This design was run with a modified .lib file in place of the original IHP SG13G2 PDK's. Gate delays, capacitances and power were changed (see the excerpt below), so these are not the results of the original IHP SG13G2. The PDK's .lef, .gds and wire RC files are unchanged.

[src/rtl/b11_decode.sv]
// ---------------------------------------------------------------------------
// b11_decode
//
// Purpose:
//   Decoder for a shift-by-key letter cipher. Letters are coded 1..26, and the
//   decoder recovers p = ((c-1-k) mod 26) + 1. The control words 0 and 63 pass
//   through unchanged and advance the key, wrapping from 25 back to 0. Code
//   words 27..62 are invalid. They are dropped, err_flag pulses for one cycle,
//   and the key does not change.
//
//   One word is processed at a time through the states IDLE -> CHECK ->
//   (WRAP)* -> OUT. The mod-26 correction is done iteratively in WRAP, one
//   add of 26 per cycle, so a letter whose difference is negative takes one
//   extra cycle.
//
// Parameters:
//   KEY_INIT   key value loaded at reset (legal range 0..25)
//
// Ports:
//   clock      system clock; all state changes on its rising edge
//   reset      synchronous, active-low reset
//   in_data    6-bit encoded code word
//   in_valid   in_data is valid
//   in_ready   block can accept a word (IDLE only)
//   out_data   6-bit decoded plaintext word
//   out_valid  out_data is valid (OUT only)
//   out_ready  downstream accepts out_data
//   err_flag   one-cycle pulse marking a dropped invalid code word
//   err_cnt    (only with B11_DEC_ERRCNT_EN) 8-bit saturating count of
//              err_flag pulses, cleared by reset
//
// Configuration macro:
//   B11_DEC_ERRCNT_EN  adds the err_cnt port and its counter
// ---------------------------------------------------------------------------
module b11_decode #(
  parameter int unsigned KEY_INIT = 0
) (
  input  logic       clock,
  input  logic       reset,
  input  logic [5:0] in_data,
  input  logic       in_valid,
  output logic       in_ready,
  output logic [5:0] out_data,
  output logic       out_valid,
  input  logic       out_ready,
  output logic       err_flag
`ifdef B11_DEC_ERRCNT_EN
  ,
  output logic [7:0] err_cnt
`endif
);

  typedef enum logic [1:0] {
    IDLE  = 2'd0,
    CHECK = 2'd1,
    WRAP  = 2'd2,
    OUT   = 2'd3
  } state_t;

  localparam logic [4:0] KEY_RESET = 5'(KEY_INIT);
  localparam logic [4:0] KEY_MAX   = 5'd25;

  state_t            state;
  state_t            state_next;
  logic [5:0]        code_q;
  logic [5:0]        code_next;
  logic [4:0]        key_q;
  logic [4:0]        key_next;
  logic signed [6:0] diff_q;
  logic signed [6:0] diff_next;
  logic [5:0]        data_q;
  logic [5:0]        data_next;
  logic              err_q;
  logic              err_next;

  logic              is_control;
  logic              is_letter;

  // Classification of the captured code word
  assign is_control = (code_q == 6'd0) || (code_q == 6'd63);
  assign is_letter  = (code_q >= 6'd1) && (code_q <= 6'd26);

  // Next-state and datapath logic.
  // The difference c-1-k lies in -25..25. A single add of 26 therefore
  // always brings it into range, but WRAP stays generic and loops while
  // the difference is negative.
  always_comb begin
    state_next = state;
    code_next  = code_q;
    key_next   = key_q;
    diff_next  = diff_q;
    data_next  = data_q;
    err_next   = 1'b0;

    case (state)
      IDLE: begin
        if (in_valid) begin
          code_next  = in_data;
          state_next = CHECK;
        end
      end

      CHECK: begin
        if (is_control) begin
          data_next  = code_q;
          key_next   = (key_q < KEY_MAX) ? (key_q + 5'd1) : 5'd0;
          state_next = OUT;
        end else if (is_letter) begin
          diff_next  = $signed({1'b0, code_q}) - $signed({2'b00, key_q}) - 7'sd1;
          state_next = WRAP;
        end else begin
          err_next   = 1'b1;
          state_next = IDLE;
        end
      end

      WRAP: begin
        if (diff_q < 7'sd0) begin
          diff_next = diff_q + 7'sd26;
        end else begin
          data_next  = diff_q[5:0] + 6'd1;
          state_next = OUT;
        end
      end

      OUT: begin
        if (out_ready) begin
          state_next = IDLE;
        end
      end

      default: begin
        state_next = IDLE;
      end
    endcase
  end

  // State and datapath registers; reset discards any word in flight
  always_ff @(posedge clock) begin
    if (!reset) begin
      state  <= IDLE;
      code_q <= 6'd0;
      key_q  <= KEY_RESET;
      diff_q <= 7'sd0;
      data_q <= 6'd0;
      err_q  <= 1'b0;
    end else begin
      state  <= state_next;
      code_q <= code_next;
      key_q  <= key_next;
      diff_q <= diff_next;
      data_q <= data_next;
      err_q  <= err_next;
    end
  end

  // Outputs are gated by reset so they read 0 during any cycle in which
  // reset is held low, even before the first reset edge has been seen.
  assign in_ready  = reset && (state == IDLE);
  assign out_valid = reset && (state == OUT);
  assign out_data  = reset ? data_q : 6'd0;
  assign err_flag  = reset && err_q;

`ifdef B11_DEC_ERRCNT_EN
  logic [7:0] err_cnt_q;

  // Counts on the same edge that raises err_flag; saturates at 255
  always_ff @(posedge clock) begin
    if (!reset) begin
      err_cnt_q <= 8'd0;
    end else if (err_next && (err_cnt_q != 8'hFF)) begin
      err_cnt_q <= err_cnt_q + 8'd1;
    end
  end

  assign err_cnt = err_cnt_q;
`endif

endmodule

[config.mk]
export PLATFORM = ihp-sg13g2
export DESIGN_NAME = b11_decode
export DESIGN_NICKNAME = d
export VERILOG_FILES = /design/src/rtl/b11_decode.sv
export SDC_FILE = /design/constraint.sdc
export NUM_CORES = 1
export LEC_CHECK = 0
export BUFFER_PORTS_ARGS = -buffer_cell sg13g2_buf_2
export CORE_MARGIN = 20
export CORE_UTILIZATION = 40
export CTS_CLUSTER_DIAMETER = 100
export DETAILED_ROUTE_END_ITERATION = 12
export LIB_FILES = /design/modified/sg13g2_stdcell_typ_1p20V_25C.lib
export PLACE_DENSITY = 0.69
export SLEW_MARGIN = 5
export SYNTH_ARGS = -nofsm -noshare
export SYNTH_HDL_FRONTEND = slang
export SYNTH_SLANG_ARGS = --single-unit
[constraint.sdc]
create_clock -name clock -period 3.2 [get_ports clock]
set_input_delay 0.96 -clock clock [delete_from_list [all_inputs] [get_ports clock]]
set_output_delay 0.96 -clock clock [all_outputs]
set_load 0.01 [all_outputs]
[ihp-sg13g2_excerpts/config.mk]
# From ihp-sg13g2/config.mk (excerpt)
# The design's config.mk overrides what is set with ?=.
export DONT_USE_CELLS += \
sg13g2_lgcp_1 \
sg13g2_sighold \
sg13g2_slgcp_1 \
sg13g2_dfrbp_2
export CORE_MARGIN ?= 17.5
export PLACE_DENSITY ?= 0.65
export MIN_ROUTING_LAYER    ?= Metal2
export MAX_ROUTING_LAYER    ?= Metal5
[ihp-sg13g2_excerpts/tech.lef]
# From ihp-sg13g2/lef/sg13g2_tech.lef (excerpt)
LAYER Metal2
  TYPE ROUTING ;
  DIRECTION VERTICAL ;
  PITCH 0.48 ;
  WIDTH 0.20 ;
END Metal2
LAYER Metal3
  TYPE ROUTING ;
  DIRECTION HORIZONTAL ;
  PITCH 0.42 ;
  WIDTH 0.20 ;
END Metal3
LAYER Metal4
  TYPE ROUTING ;
  DIRECTION VERTICAL ;
  PITCH 0.48 ;
  WIDTH 0.20 ;
END Metal4
LAYER Metal5
  TYPE ROUTING ;
  DIRECTION HORIZONTAL ;
  PITCH 0.42 ;
  WIDTH 0.20 ;
END Metal5
# From ihp-sg13g2/lef/sg13g2_stdcell.lef (excerpt)
SITE CoreSite
  CLASS CORE ;
  SIZE 0.48 BY 3.78 ;
END CoreSite
[ihp-sg13g2_excerpts/setRC.tcl]
# From ihp-sg13g2/setRC.tcl (excerpt)
# Resistance in kohm and capacitance in pF, per um of wire. Final timing uses extracted values instead.
set_layer_rc -layer Metal2 -resistance 2.53519E-03 -capacitance 1.69121E-04
set_layer_rc -layer Metal3 -resistance 1.54329E-03 -capacitance 1.82832E-04
set_layer_rc -layer Metal4 -resistance 6.31424E-04 -capacitance 1.66454E-04
set_layer_rc -layer Metal5 -resistance 6.84051E-04 -capacitance 8.57431E-05
set_wire_rc -signal -resistance 2.07259E-03 -capacitance 1.73072E-04
set_wire_rc -clock -resistance 2.48603E-03 -capacitance 1.44812E-04
[ihp-sg13g2_excerpts/modified/cells.lib]
/* Modified .lib (not the original IHP SG13G2 values) */
/* An excerpt, not the whole library; the values are the modified ones that the flow read. Cells:
   for some kinds of gate, the type with the most total area after synthesis of run 1. Some cells of
   the worst setup path after synthesis of run 1 are included. Some of that path's arcs have their
   delay table, with only the index points near the path's slews and loads. The other tables are
   samples, cut to their first index points. Everything else is left out. */
/* /design/modified/sg13g2_stdcell_typ_1p20V_25C.lib (modified) */
library (sg13g2_stdcell_typ_1p20V_25C) {
  delay_model : table_lookup;
  capacitive_load_unit (1,pf);
  leakage_power_unit : "1pW";
  time_unit : "1ns";
  voltage_unit : "1V";
  nom_voltage : 1.2;
  power_lut_template (POWER_7x7ds1) {
    variable_1 : input_transition_time;
    variable_2 : total_output_net_capacitance;
  }
  lu_table_template (TIMING_DELAY_7x7ds1) {
    variable_1 : input_net_transition;
    variable_2 : total_output_net_capacitance;
  }
  power_lut_template (passive_POWER_7x1ds1) {
    variable_1 : input_transition_time;
  }
  cell (sg13g2_a21oi_1) {
    area : 9.072;
    cell_leakage_power : 67.5414;
    pin (Y) {
      direction : "output";
      function : "!((A1*A2)+B1)";
      timing () {
        related_pin : "A1";
        timing_sense : negative_unate;
        timing_type : combinational;
        cell_rise (TIMING_DELAY_7x7ds1) {
          index_1 ("0.0186, 0.0966");
          index_2 ("0.001, 0.0234");
          values ( \
            "0.0347135, 0.13224", \
            "0.0537594, 0.15626" \
          );
        }
      }
      internal_power () {
        related_pin : "B1";
        rise_power (POWER_7x7ds1) {
          index_1 ("0.0186, 0.0966, 0.174");
          index_2 ("0.001, 0.0234, 0.039");
          values ( \
            "0.00282212, 0.00338519, 0.00333325", \
            "0.00274732, 0.00307201, 0.00313245", \
            "0.00294111, 0.00297568, 0.00305056" \
          );
        }
      }
    }
    pin (A1) {
      direction : "input";
      capacitance : 0.00295364;
      rise_capacitance : 0.0029262;
      fall_capacitance : 0.00298108;
    }
    pin (A2) {
      direction : "input";
      capacitance : 0.0029885;
      rise_capacitance : 0.0030339;
      fall_capacitance : 0.0029431;
    }
    pin (B1) {
      direction : "input";
      capacitance : 0.00282072;
      rise_capacitance : 0.00288982;
      fall_capacitance : 0.00275163;
    }
  }
  cell (sg13g2_and2_1) {
    area : 9.072;
    cell_leakage_power : 71.5572;
    pin (X) {
      direction : "output";
      function : "(A*B)";
      timing () {
        related_pin : "B";
        timing_sense : positive_unate;
        timing_type : combinational;
        cell_rise (TIMING_DELAY_7x7ds1) {
          index_1 ("0.0966, 0.174");
          index_2 ("0.001, 0.0234");
          values ( \
            "0.0956751, 0.161129", \
            "0.115488, 0.182069" \
          );
        }
      }
    }
    pin (A) {
      direction : "input";
      capacitance : 0.00315277;
      rise_capacitance : 0.00315502;
      fall_capacitance : 0.00315052;
    }
    pin (B) {
      direction : "input";
      capacitance : 0.00314479;
      rise_capacitance : 0.00321098;
      fall_capacitance : 0.0030786;
    }
  }
  cell (sg13g2_buf_1) {
    area : 7.2576;
    cell_leakage_power : 55.1585;
    pin (X) {
      direction : "output";
      function : "A";
      timing () {
        related_pin : "A";
        timing_sense : positive_unate;
        timing_type : combinational;
        cell_rise (TIMING_DELAY_7x7ds1) {
          index_1 ("0.0186, 0.0966, 0.174");
          index_2 ("0.001, 0.0234, 0.039");
          values ( \
            "0.0357846, 0.0830268, 0.114402", \
            "0.0597415, 0.107444, 0.13887", \
            "0.0747274, 0.122961, 0.154327" \
          );
        }
      }
    }
    pin (A) {
      direction : "input";
      capacitance : 0.0026029;
      rise_capacitance : 0.00263664;
      fall_capacitance : 0.00256916;
    }
  }
  cell (sg13g2_dfrbpq_1) {
    area : 48.9888;
    cell_leakage_power : 530.937;
    pin (Q) {
      direction : "output";
      function : "IQ";
      timing () {
        related_pin : "CLK";
        timing_sense : non_unate;
        timing_type : rising_edge;
        cell_rise (TIMING_DELAY_7x7ds1) {
          index_1 ("0.0186, 0.0966, 0.174");
          index_2 ("0.001, 0.0234, 0.039");
          values ( \
            "0.165691, 0.234849, 0.280764", \
            "0.205516, 0.275284, 0.321322", \
            "0.232725, 0.302365, 0.348391" \
          );
        }
      }
    }
    pin (CLK) {
      direction : "input";
      capacitance : 0.00290816;
      rise_capacitance : 0.00311782;
      fall_capacitance : 0.00266357;
      internal_power () {
        rise_power (passive_POWER_7x1ds1) {
          index_1 ("0.0186, 0.0966, 0.174");
          values ( \
            "0.00983165, 0.00948784, 0.00951134" \
          );
        }
      }
    }
    pin (D) {
      direction : "input";
      capacitance : 0.0014906;
      rise_capacitance : 0.00148001;
      fall_capacitance : 0.00150121;
    }
    pin (RESET_B) {
      direction : "input";
      capacitance : 0.00534099;
      rise_capacitance : 0.00535142;
      fall_capacitance : 0.0053323;
    }
    ff (IQ,IQN) {
      clear : "RESET_B'";
      clocked_on : "CLK";
      next_state : "D";
    }
  }
  cell (sg13g2_inv_1) {
    area : 5.4432;
    cell_leakage_power : 38.432;
    pin (Y) {
      direction : "output";
      function : "!(A)";
      timing () {
        related_pin : "A";
        timing_sense : negative_unate;
        timing_type : combinational;
        cell_rise (TIMING_DELAY_7x7ds1) {
          index_1 ("0.0186, 0.0966, 0.174");
          index_2 ("0.001, 0.0234");
          values ( \
            "0.0213873, 0.0882928", \
            "0.0414267, 0.132474", \
            "0.0514377, 0.167471" \
          );
        }
      }
    }
    pin (A) {
      direction : "input";
      capacitance : 0.00401443;
      rise_capacitance : 0.00408688;
      fall_capacitance : 0.00394199;
    }
  }
  cell (sg13g2_mux2_1) {
    area : 18.144;
    cell_leakage_power : 172.437;
    pin (X) {
      direction : "output";
      function : "(!S*A0)+(S*A1)";
      timing () {
        related_pin : "A0";
        timing_sense : positive_unate;
        timing_type : combinational;
        cell_rise (TIMING_DELAY_7x7ds1) {
          index_1 ("0.0186, 0.0966, 0.174");
          index_2 ("0.001, 0.0234, 0.039");
          values ( \
            "0.0676534, 0.128128, 0.16614", \
            "0.0980647, 0.158824, 0.196918", \
            "0.118759, 0.180283, 0.2185" \
          );
        }
      }
    }
    pin (A0) {
      direction : "input";
      capacitance : 0.00291958;
      rise_capacitance : 0.00296416;
      fall_capacitance : 0.00287498;
    }
    pin (A1) {
      direction : "input";
      capacitance : 0.00302884;
      rise_capacitance : 0.00307325;
      fall_capacitance : 0.00298444;
    }
    pin (S) {
      direction : "input";
      capacitance : 0.00530283;
      rise_capacitance : 0.00535142;
      fall_capacitance : 0.00525423;
    }
  }
  cell (sg13g2_nand2_1) {
    area : 7.2576;
    cell_leakage_power : 63.3716;
    pin (Y) {
      direction : "output";
      function : "!(A*B)";
      timing () {
        related_pin : "A";
        timing_sense : negative_unate;
        timing_type : combinational;
        cell_rise (TIMING_DELAY_7x7ds1) {
          index_1 ("0.0186, 0.0966, 0.174");
          index_2 ("0.001, 0.0234");
          values ( \
            "0.0165841, 0.063408", \
            "0.0319051, 0.0945445", \
            "0.0395509, 0.119215" \
          );
        }
      }
    }
    pin (A) {
      direction : "input";
      capacitance : 0.00279935;
      rise_capacitance : 0.00283981;
      fall_capacitance : 0.00275889;
    }
    pin (B) {
      direction : "input";
      capacitance : 0.00288878;
      rise_capacitance : 0.00300315;
      fall_capacitance : 0.00277439;
    }
  }
  cell (sg13g2_nor2_1) {
    area : 7.2576;
    cell_leakage_power : 42.291;
    pin (Y) {
      direction : "output";
      function : "!(A+B)";
      timing () {
        related_pin : "A";
        timing_sense : negative_unate;
        timing_type : combinational;
        cell_rise (TIMING_DELAY_7x7ds1) {
          index_1 ("0.0186, 0.0966, 0.174");
          index_2 ("0.001, 0.0234");
          values ( \
            "0.049079, 0.202313", \
            "0.0767644, 0.238727", \
            "0.0918076, 0.270499" \
          );
        }
      }
    }
    pin (A) {
      direction : "input";
      capacitance : 0.00419614;
      rise_capacitance : 0.00415681;
      fall_capacitance : 0.00423547;
    }
    pin (B) {
      direction : "input";
      capacitance : 0.0040283;
      rise_capacitance : 0.00413002;
      fall_capacitance : 0.00392657;
    }
  }
  cell (sg13g2_o21ai_1) {
    area : 9.072;
    cell_leakage_power : 74.7176;
    pin (Y) {
      direction : "output";
      function : "!((A1+A2)*B1)";
      timing () {
        related_pin : "A1";
        timing_sense : negative_unate;
        timing_type : combinational;
        cell_rise (TIMING_DELAY_7x7ds1) {
          index_1 ("0.0186, 0.0966, 0.174");
          index_2 ("0.001, 0.0234");
          values ( \
            "0.0608258, 0.203501", \
            "0.086767, 0.232989", \
            "0.103634, 0.258226" \
          );
        }
      }
      internal_power () {
        related_pin : "B1";
        rise_power (POWER_7x7ds1) {
          index_1 ("0.0186, 0.0966");
          index_2 ("0.001, 0.0234");
          values ( \
            "0.0019678, 0.00256453", \
            "0.00178959, 0.00229028" \
          );
        }
      }
    }
    pin (A1) {
      direction : "input";
      capacitance : 0.00418072;
      rise_capacitance : 0.00429558;
      fall_capacitance : 0.00406586;
    }
    pin (A2) {
      direction : "input";
      capacitance : 0.00414234;
      rise_capacitance : 0.00437415;
      fall_capacitance : 0.00391054;
    }
    pin (B1) {
      direction : "input";
      capacitance : 0.00397994;
      rise_capacitance : 0.00409153;
      fall_capacitance : 0.00386835;
    }
  }
  cell (sg13g2_or3_1) {
    area : 12.7008;
    cell_leakage_power : 97.5384;
    pin (X) {
      direction : "output";
      function : "(A+B+C)";
      timing () {
        related_pin : "A";
        timing_sense : positive_unate;
        timing_type : combinational;
        cell_rise (TIMING_DELAY_7x7ds1) {
          index_1 ("0.0186, 0.0966");
          index_2 ("0.001, 0.0234");
          values ( \
            "0.0542274, 0.111045", \
            "0.0885713, 0.145721" \
          );
        }
      }
    }
    pin (A) {
      direction : "input";
      capacitance : 0.00352815;
      rise_capacitance : 0.00354254;
      fall_capacitance : 0.00351378;
    }
    pin (B) {
      direction : "input";
      capacitance : 0.00343758;
      rise_capacitance : 0.00348756;
      fall_capacitance : 0.0033876;
    }
    pin (C) {
      direction : "input";
      capacitance : 0.00326819;
      rise_capacitance : 0.00339917;
      fall_capacitance : 0.00313722;
    }
  }
  cell (sg13g2_tiehi) {
    area : 7.2576;
    cell_leakage_power : 62.7114;
    pin (L_HI) {
      direction : "output";
      function : "1";
    }
  }
  cell (sg13g2_xnor2_1) {
    area : 14.5152;
    cell_leakage_power : 212.296;
    pin (Y) {
      direction : "output";
      function : "!(A^B)";
      timing () {
        related_pin : "A";
        timing_sense : non_unate;
        timing_type : combinational;
        cell_rise (TIMING_DELAY_7x7ds1) {
          index_1 ("0.0186, 0.0966, 0.174");
          index_2 ("0.001, 0.0234, 0.039");
          values ( \
            "0.0495005, 0.169638, 0.251476", \
            "0.0745634, 0.198911, 0.28108", \
            "0.090133, 0.224194, 0.307073" \
          );
        }
      }
    }
    pin (A) {
      direction : "input";
      capacitance : 0.00697102;
      rise_capacitance : 0.00701218;
      fall_capacitance : 0.00692986;
    }
    pin (B) {
      direction : "input";
      capacitance : 0.0063095;
      rise_capacitance : 0.00633592;
      fall_capacitance : 0.00628309;
    }
  }
}
Results with the modified .lib:
==> Word level (Yosys, flattened, before mapping) <==
Cells that the tools add are included.
{ "totals": {"inputBits": 10, "wordCells": 58, "out_inout_bits": 9, "register_bits": 27} }
{ "op_classes": {"eq_ne": 11, "add_sub_neg": 5, "muxes": 16, "reduce_logical": 14, "bitwise": 2, "order_cmp": 4} }
{ "op_table": {"columns": ["op", "count"], "rows": [
  ["$mux 7", 3],
  ["$mux 6", 3],
  ["$ne 2x2->1 const B", 7],
  ["$pmux 7 s2", 1],
  ["$pmux 6 s2", 1],
  ["$mux 2", 5],
  ["$pmux 2 s4", 1],
  ["$add 7x6->7 const B", 1],
  ["$lt 7x1->1 const B", 1],
  ["$sub 6x5->7", 1],
  ["$sub 7x2->7 const B", 1],
  ["$add 6x1->6 const B", 1],
  ["$eq 6x6->1 const B", 1],
  ["$ge 6x1->1 const B", 1],
  ["$le 6x5->1 const B", 1],
  ["$logic_not 6->1", 1],
  ["$reduce_and 3->1", 2],
  ["$add 5x1->5 const B", 1],
  ["$lt 5x5->1 const B", 1],
  ["$mux 5", 1],
  ["$eq 2x2->1 const B", 2],
  ["$logic_and 1x1->1", 4],
  ["$reduce_and 2->1", 2],
  ["$reduce_and 4->1", 1],
  ["7 further kinds", 8]
]} }

==> Logic depth before layout (Yosys ltp) <==
Gate-level depths: netlist of run 1.
{ "depth": {"ltp_word": 5, "mapped_depth": 8, "depth_no_buf": 6} }

==> Least setup slack after synthesis of run 1 <==
No wires, ideal clock.
{ "synth_timing": {"path_type": "input-to-output", "startpoint": "input reset", "endpoint": "output out_data[2]", "cell_stages": 3, "slack_ps": 940, "t_required_ps": 2240, "path_buffers": 2, "arrival_time_ps": 1300, "cell_sequence": "buf_1 > buf_1 > and2_1"} }
{ "synth_between": {"elab_chain_cells": 1} }
{ "synth_rtl": {"columns": ["element", "line", "rtl"], "rows": [
  ["from (decl)", "39", "input logic reset,"],
  ["$mux 6", "161", "assign out_data = reset ? data_q : 6'd0;"],
  ["to (decl)", "43", "output logic [5:0] out_data,"]
]} }
No other way between the ends.

==> Worst setup path in the final report of run 1 <==
{ "layout_timing": {"startpoint": "input reset", "endpoint": "output out_valid"} }
{ "layout_between": {"elab_chain_cells": 1} }
{ "layout_rtl": {"columns": ["element", "line", "rtl"], "rows": [
  ["$logic_and 1x1->1", "160", "assign out_valid = reset && (state == OUT);"],
  ["to (decl)", "44", "output logic out_valid,"]
]} }
No other way between the ends.

==> Use of the excerpt's cells after synthesis of run 1 <==
{ "synth_cells_by_type": {"columns": ["cell_type", "count", "total_area_um2"], "rows": [
  ["dfrbpq_1", 27, 1322.7],
  ["o21ai_1", 26, 235.9],
  ["a21oi_1", 22, 199.6],
  ["and2_1", 22, 199.6],
  ["nand2_1", 27, 196.0],
  ["xnor2_1", 7, 101.6],
  ["nor2_1", 13, 94.3],
  ["mux2_1", 5, 90.7],
  ["inv_1", 9, 49.0],
  ["buf_1", 6, 43.5],
  ["or3_1", 2, 25.4],
  ["tiehi", 1, 7.3],
  ["other types (18)", 56, 614.9],
  ["total", 223, 3180.5]
]} }

==> Worst setup path after synthesis of run 1, arc by arc <==
No wires, ideal clock.
{ "synth_launch": {"path_type": "input-to-output", "port_arrival_ns": 0.9600} }
{ "synth_arcs": {"columns": ["cell_type", "arc", "edges", "input_transition_ns", "load_pF", "arc_delay_ns", "t_out_ns"], "rows": [
  ["buf_1", "A to X", "rise to rise", 0.0000, 0.0314, 0.0934, 1.0534],
  ["buf_1", "A to X", "rise to rise", 0.0979, 0.0317, 0.1244, 1.1777],
  ["and2_1", "B to X", "rise to rise", 0.0988, 0.0100, 0.1226, 1.3003]
]} }
{ "synth_path_end": {"arrival_time_ns": 1.3003, "t_required_ns": 2.2400, "slack_ns": 0.9397} }

Results with the modified .lib:
==> run summary, run 1 <==
Cell Area, Placed = 3516 um^2
Peak VDD IR = 1.517 mV
DRT antenna net count = 0
WL final = 5.595 mm
Mapped Area = 3181 um^2
Top FF cell, synth = dfrbpq_1
CTS tree = built
routability cong. = 0.5067
Post-Synthesis Cells = 223
share of the synthesized area in the top cell type = 41.59%
maxcap violations = 0
Die Span X = 129.2 um
Final Cell Area = 3598 um^2
worst hold margin = 312.1 ps
core area = 7385 um^2
htree depth = 2
Skew-Pair Late Insertion Delay = 140 ps
final core occ = 48.72%
Final #Nets = 284
max-fanout violation count = 0
leakage = 253.5 nW
initial antenna violation count = 0
critical path class = in -> out
synth top area cells = dfrbpq_1, o21ai_1, a21oi_1, and2_1, nand2_1
fin crit share = 73.56%
final hold violation count = 0
n_diodes = 0
Required @ worst endpoint = 2240 ps
Placed Cells = 267
final setup violation count = 0
n_taps = 0
CTS resizes = 0
clock sinks = 27
Initial Util = 43.07%
CP arrival = 1390 ps
Max Slew Vio Count = 0
Tightest Pin Transition = 433.2 ps
io pins = 19
share of the yosys chip area belonging to registers = 41.59%
all-layer global routing usage = 4.996%
Setup crit end kind = primary output
largest area contributor in the netlist = dfrbpq_1
Post CTS Setup Buffer Count = 0
Worst Setup Slack post-DPL = 837.4 ps
worst-path maximum fanout = 6
Area growth, synth to finish = 13.12%
WL/cell = 20.49 um
post-synthesis cell type count = 30
Setup TNS = 0 ps
CTS Hold Bufs = 0
flops & latches, synth = 27
skew final = 2.550 ps
Longest Clk Path Bufs = 2
mean post-synth cell area = 14.26 um^2
Pre-antenna DRT Iters = 4
routed via count = 1535
unrepaired setup endpoints after global routing = no
Buffers on Ports = 18
Die Y = 129.2 um
largest net degree at the start of global routing = 9
synth cell count leaders = dfrbpq_1, nand2_1, o21ai_1
Pwr Total = 846.5 uW
clock-pin slew on the worst setup and hold paths = 40 ps
Hold Path Class = reg -> reg
Filler cells = 454
initial DRC count = 96
DP HPWL = 4.257 mm
crit path time final = 2354 ps
vias in the first global route = 1542
drt via density = 5.623
row count = 22
non-filler cells, final = 273
fmax = 424.8 MHz
pwr dens = 235.3 nW/um^2
final worst slack = 846.2 ps
slew margin rel. = 82.72%
element type at the critical path start = primary input
Total Die Area = 16680 um^2
outcome = complete, no violations
Clock Tree Root = buf_4
first-pass GRT wire length = 9.230 mm
cts bufs inserted = 5
fraction of layout cells with a size suffix above 1 = 9.890%
gr ovfl total = 0
drc violations = 0
Yosys warnings = 1
==> worst paths after layout <==
path              startpoint  slack, ps   endpoint  cells after the start
hold / removal     data_q[4]        310  data_q[4]                      2
setup reg to reg   code_q[1]       1830  data_q[2]                      6
setup / recovery       reset        850  out_valid                      5
hold reg to reg    data_q[4]        310  data_q[4]                      2
==> critical path, cell delays in order <==
cell	delay, ps
buf_2	60
buf_1	80
buf_1	100
and3_1	130
buf_2	60
==> metal layers <==
| metal | GRT usage, % | routed length [um] |
|---|---|---|
| Metal5 | 0 | 0 |
| Metal4 | 0 | 125 |
| Metal3 | 8.213 | 2478 |
| Metal2 | 12.23 | 2990 |
==> cell usage in the layout (no fill, tap or decap), types with 2 or more instances in the layout <==
| master | count |
|---|---|
| and3_1 | 2 |
| inv_1 | 9 |
| o21ai_1 | 26 |
| tiehi | 27 |
| nand4_1 | 2 |
| or3_1 | 2 |
| nand2_1 | 27 |
| a221oi_1 | 2 |
| nor2_1 | 13 |
| nand3_1 | 17 |
| nor2b_1 | 4 |
| xnor2_1 | 7 |
| nor3_1 | 2 |
| dfrbpq_1 | 27 |
| a21o_1 | 2 |
| nand2b_1 | 7 |
| buf_4 | 5 |
| buf_2 | 19 |
| and2_1 | 22 |
| xor2_1 | 5 |
| buf_1 | 9 |
| a22oi_1 | 4 |
| a21oi_1 | 22 |
| mux2_1 | 5 |
==> registers in the layout (all words and copies together) (netlist names) <==
name	count
diff_q	7
code_q	6
data_q	6
key_q	5
state	2
err_q	1
==> layout make-up <==
class / instances / area (um^2) / share of cell area [%]
multi-input cells: 177 / 1720 / 47.81
flip-flops and latches: 27 / 1323 / 36.76
repair buffers: 27 / 228.6 / 6.354
tie cells: 27 / 196.0 / 5.446
clock buffers: 6 / 81.65 / 2.269
inverters: 9 / 48.99 / 1.362
==> power by group <==
group          switching [mW]  internal [mW]
Clock                  0.0741         0.0512
Sequential             0.0391          0.456
Combinational           0.131         0.0947
==> cells by family (layout without fill, tap and decap cells) <==
kind of cell	after synthesis	count (layout)	synth area share, %
simple gates	103	103	28.52
compound gates	57	57	17.22
flops	27	27	41.59
buf+inv	18	42	4.107
xor+xnor	12	12	5.477
mux	5	5	2.852
other cells	1	27	0.2282
No activity file was read; power rests on OpenSTA's default activity.
==> inputs of run 2 (changes only) <==
- PLACE_DENSITY: 0.69 -> 0.72
- clock period: 3.2 -> 1.9 ns (I/O delays scaled with it)
Results with the modified .lib:
==> run 2 against run 1 <==
First-iteration DRC count shrank 7.3%. Sequential power grew 68%. Worst hold slack lost 6.6 ps. Flip-flop and latch count is the same. Via count grew 3.5%. Clock power grew 70%. Clock-buffer cell count is the same. Global-route usage shrank 0.21 points. Utilization shrank 0.098 points. Total power grew 69%. Sequential share of layout area grew 0.074 points. Clock skew grew 0.50 ps. Critical path type unchanged. Critical endpoint unchanged.
==> run summary, run 2 (synthesis results as in run 1) <==
Clock Tree Root = buf_4 (unchanged)
vias in the first global route = 1539 (was 1542)
first-pass GRT wire length = 8.992 mm (was 9.230 mm)
cts bufs inserted = 5 (unchanged)
CTS tree = built (unchanged)
gr ovfl total = 0 (unchanged)
Final #Nets = 283 (was 284)
CP most frequent cell = buf_2
fmax = 660.2 MHz
fin crit share = 79.72%
CP arrival = 940 ps (was 1390 ps)
Area growth, synth to finish = 12.89% (was 13.12%)
Hold Path Stages = 2 (unchanged)
Longest Clk Path Bufs = 2 (unchanged)
critical path cell sequence = buf_2, buf_1, and3_1, buf_2 (was buf_2, buf_1, buf_1, and3_1, buf_2)
Setup TNS = 0 ps (unchanged)
Tightest Pin Transition = 442.5 ps (was 433.2 ps)
Skew-Pair Late Insertion Delay = 140 ps (about the same)
max-fanout violation count = 0 (unchanged)
Total Die Area = 16680 um^2 (unchanged)
pwr dens = 397.3 nW/um^2 (was 235.3 nW/um^2)
depth of the worst register-to-register path = 6 (unchanged)
fraction of layout cells with a size suffix above 1 = 9.926% (was 9.890%)
Critical Path Max Stage Delay = 130 ps (about the same)
most frequent cells in the layout = nand2_1, dfrbpq_1, tiehi (unchanged)
row count = 22 (unchanged)
crit path time final = 1515 ps
drc violations = 0 (unchanged)
Die Y = 129.2 um (unchanged)
Pre-antenna DRT Iters = 4 (unchanged)
largest net degree at the start of global routing = 9 (unchanged)
Hold Path Class = reg -> reg (unchanged)
initial antenna violation count = 0 (unchanged)
Peak VDD IR = 4.960 mV (was 1.517 mV)
final setup violation count = 0 (unchanged)
skew final = 3.052 ps (was 2.550 ps)
all-layer global routing usage = 4.784% (was 4.996%)
clock-pin slew on the worst setup and hold paths = 40 ps (about the same)
Die Span X = 129.2 um (unchanged)
routability cong. = 0.5108 (was 0.5067)
htree depth = 2 (unchanged)
r2r endpoint = data_q[1] (was data_q[2])
Setup crit end kind = primary output (unchanged)
n_taps = 0 (unchanged)
DRT antenna net count = 0 (unchanged)
Largest Register = diff_q (unchanged)
element type at the critical path start = primary input (unchanged)
Top Registers = diff_q x7, code_q x6, data_q x6 (unchanged)
WL/cell = 20.10 um (was 20.49 um)
Max Slew Vio Count = 0 (unchanged)
CTS Hold Bufs = 0 (unchanged)
Buffers on Ports = 18 (unchanged)
routed via count = 1588 (was 1535)
Pwr Total = 1.427 mW (was 846.5 uW)
reg2reg setup slack = 500 ps (was 1830 ps)
n_diodes = 0 (unchanged)
CTS resizes = 0 (unchanged)
unrepaired setup endpoints after global routing = no (unchanged)
DP HPWL = 4.241 mm (was 4.257 mm)
Reg-to-Reg Start = code_q[1] (unchanged)
Required @ worst endpoint = 1330 ps (was 2240 ps)
maxcap violations = 0 (unchanged)
core area = 7385 um^2 (unchanged)
Reg area = 1323 um^2 (unchanged)
slew margin rel. = 82.35% (was 82.72%)
clock sinks = 27 (unchanged)
WL final = 5.468 mm (was 5.595 mm)
initial DRC count = 89 (was 96)
max FFs per register = 7 (unchanged)
drt via density = 5.838 (was 5.623)
Crit-path slowest cell = and3_1 (unchanged)
Filler cells = 476 (was 454)
Post CTS Setup Buffer Count = 0 (unchanged)
critical path class = in -> out (unchanged)
Hold EP = data_q[4] (unchanged)
outcome = complete, no violations (unchanged)
worst-path maximum fanout = 8 (was 6)
area of the multi-input gates = 1720 um^2 (unchanged)
io pins = 19 (unchanged)
leakage = 249.6 nW (was 253.5 nW)
worst hold start = data_q[4] (unchanged)
Initial Util = 43.07% (unchanged)
final hold violation count = 0 (unchanged)
[run 2: cell count changes in the layout (fill, tap and decap cells not counted)]
cell	delta
buf_1	-1
[run 2: through the flow]
step / hold slack, ps / util (%) / area [um^2] / std cells / worst slack, ps
6_report: 305.5 / 48.62 / 3591 / 272 / 385.4
5_1_grt: 326.0 / 48.62 / 3591 / 272 / 342.9
4_1_cts: 309.4 / 48.62 / 3591 / 272 / 376.0
3_5_place_dp: 297.1 / 47.52 / 3509 / 266 / 375.1
3_3_place_gp: 293.3 / 47.52 / 3509 / 266 / 380.1
2_1_floorplan: 280.9 / - / 3369 / 249 / 419.7
[run 2: report_power, final]
group / internal (mW) / switching (mW) / total, mW
sequential: 0.767 / 0.0668 / 0.834
clock: 0.0863 / 0.127 / 0.214
combinational: 0.159 / 0.219 / 0.379
total: 1.01 / 0.413 / 1.43
[run 2: metal layers]
layer	share of wire (%)	wire [um]	GRT usage [%]
Metal2	54	2928	11.89
Metal3	43	2374	7.731
Metal4	2.5	137	0
Metal5	0.51	28	0
[run 2: worst max-delay path by stage]
stage                        endpoint  slack (ps)  start  cells after the start
final                       out_valid         390  reset                      4
after global routing        out_valid         340  reset                      4
after CTS                   out_valid         380  reset                      4
after detailed placement    out_valid         380  reset                      4
after global placement      out_valid         380  reset                      4
after floorplan           out_data[2]         420  reset                      3
[run 2: critical path, delay by kind of cell]
family        cells  cell delay [ps]
simple gates      1              130
buf+inv           3              240
[run 2: cell type report]
class / instances / area share [%]
multi-input combinational: 177 / 47.90
sequential: 27 / 36.84
inverter: 9 / 1.364
timing repair buffer: 26 / 6.165
tie: 27 / 5.457
clock buffer: 6 / 2.274
==> inputs of run 3 (changes only) <==
- PLACE_DENSITY: 0.72 -> 0.69
- clock period: 1.9 -> 1.5 ns (I/O delays scaled with it)
Results with the modified .lib:
==> run 3 against run 2 <==
Global-route usage increased by 0.12 points. Combinational power increased by 28%. Routed wire length increased by 1.2%. Clock skew increased by 2.3 ps. Die area unchanged. Sequential share of layout area decreased by 0.37 points. First-iteration DRC count increased by 7.9%. Sequential power increased by 27%. Setup slack got worse by 230 ps. Flip-flop and latch count unchanged. Clock-buffer cell count unchanged. Register-to-register slack got worse by 340 ps. Critical path type is now reg -> reg. Largest cell class unchanged.
==> run summary, run 3 (synthesis results as in run 1) <==
max-fanout violation count = 0 (unchanged)
Post CTS Setup Buffer Count = 0 (unchanged)
n_taps = 0 (unchanged)
WL final = 5.532 mm (was 5.468 mm)
outcome = complete, no violations (unchanged)
fmax = 743.9 MHz
non-filler cells, final = 277 (was 272)
initial antenna violation count = 0 (unchanged)
core area = 7385 um^2 (unchanged)
element type at the critical path start = flop (was primary input)
Metal3 WL = 2.570 mm (was 2.374 mm)
final setup violation count = 0 (unchanged)
DRT antenna net count = 0 (unchanged)
maxcap violations = 0 (unchanged)
initial DRC count = 96 (was 89)
largest net degree at the start of global routing = 9 (unchanged)
unrepaired setup endpoints after global routing = no (unchanged)
Die Span X = 129.2 um (unchanged)
worst-path maximum fanout = 8 (unchanged)
Pre-antenna DRT Iters = 4 (unchanged)
Setup crit end kind = flop (was primary output)
fin crit share = 89.61%
Placed Cells = 271 (was 266)
leakage = 247.8 nW (was 249.6 nW)
skew final = 5.362 ps (was 3.052 ps)
CTS tree = built (unchanged)
routability cong. = 0.5106 (was 0.5108)
CTS resizes = 0 (unchanged)
gr ovfl total = 0 (unchanged)
Largest Register = diff_q (unchanged)
WL Metal4 = 187 um (was 137 um)
Hold Path Class = reg -> reg (unchanged)
vias in the first global route = 1608 (was 1539)
Tightest Pin Transition = 410.9 ps (was 442.5 ps)
crit path time final = 1344 ps
pwr dens = 498.7 nW/um^2 (was 397.3 nW/um^2)
n_diodes = 0 (unchanged)
clock-pin slew on the worst setup and hold paths = 30 ps (was 40 ps)
Top Registers = diff_q x7, code_q x6, data_q x6 (unchanged)
final hold violation count = 0 (unchanged)
reg2reg setup slack = 160 ps (was 500 ps)
drt via density = 5.643 (was 5.838)
drc violations = 0 (unchanged)
Required @ worst endpoint = 1520 ps (was 1330 ps)
max FFs per register = 7 (unchanged)
Total Die Area = 16680 um^2 (unchanged)
Peak VDD IR = 4.399 mV (was 4.960 mV)
WL/cell = 19.97 um (was 20.10 um)
all-layer global routing usage = 4.903% (was 4.784%)
Area growth, synth to finish = 14.03% (was 12.89%)
Final #Nets = 288 (was 283)
slew margin rel. = 83.61% (was 82.35%)
routed via count = 1563 (was 1588)
Skew-Pair Late Insertion Delay = 140 ps (about the same)
DP HPWL = 4.418 mm (was 4.241 mm)
first-pass GRT wire length = 9.201 mm (was 8.992 mm)
most frequent cells in the layout = nand2_1, dfrbpq_1, tiehi (unchanged)
Setup TNS = 0 ps (unchanged)
Initial Util = 43.07% (unchanged)
clock sinks = 27 (unchanged)
final core occ = 49.12% (was 48.62%)
row count = 22 (unchanged)
cts bufs inserted = 5 (unchanged)
wire length on Metal2 = 2.774 mm (was 2.928 mm)
Max Slew Vio Count = 0 (unchanged)
htree depth = 2 (unchanged)
CTS Hold Bufs = 0 (unchanged)
critical path class = reg -> reg (was in -> out)
Buffers on Ports = 18 (unchanged)
Clock Tree Root = buf_4 (unchanged)
fraction of layout cells with a size suffix above 1 = 9.747% (was 9.926%)
Longest Clk Path Bufs = 2 (unchanged)
Die Y = 129.2 um (unchanged)
io pins = 19 (unchanged)
CP arrival = 1360 ps (was 940 ps)
## run 3: changes by cell type in the layout (fill, tap and decap cells not counted), sizes merged
| cell | delta |
|---|---|
| buf | +5 |
## run 3: power by group
group          total, mW  internal [mW]  switching [mW]
Combinational      0.487          0.206           0.280
Sequential          1.06          0.972          0.0839
Clock              0.266          0.109           0.156
## run 3: area by class of cell
cell class / instances / area [um^2]
tie: 27 / 196.0
multi-input combinational: 177 / 1720
fill: 473 / 3758
inverter: 9 / 48.99
clock buffer: 6 / 81.65
timing repair buffer: 31 / 257.6
sequential: 27 / 1323
## run 3: path summary, 6_finish.rpt
path,cells past startpoint,endpoint,start
max,6,data_q[2],code_q[1]
min,2,data_q[4],data_q[4]
max reg2reg,6,data_q[2],code_q[1]
min reg2reg,2,data_q[4],data_q[4]
## run 3: metrics by stage
stage | hold slack (ps) | cell area (um^2) | power, mW | setup WS (ps)
floorplan | 280.9 | 3369 | 1.438 | 259.7
global placement | 300.0 | 3545 | 1.547 | 213.8
detailed placement | 293.3 | 3545 | 1.548 | 171.9
CTS | 304.4 | 3627 | 1.824 | 154.8
global route | 311.0 | 3627 | 1.915 | 60.87
finish | 300.9 | 3627 | 1.809 | 155.8
## run 3: critical path: stages, from the launching register on
cell	delay (ps)
dfrbpq_1	270
nor4_2	220
nand3_1	140
a21o_2	140
o21ai_1	170
mux2_1	210
and2_1	70
## run 3: routing by layer
layer / GRT usage (%) / part of all wire (%) / vias up
Metal5: 0 / 0 / -
Metal4: 0 / 3.4 / 0
Metal3: 8.103 / 46 / 31
Metal2: 11.95 / 50 / 666
Metal1: - / - / 866
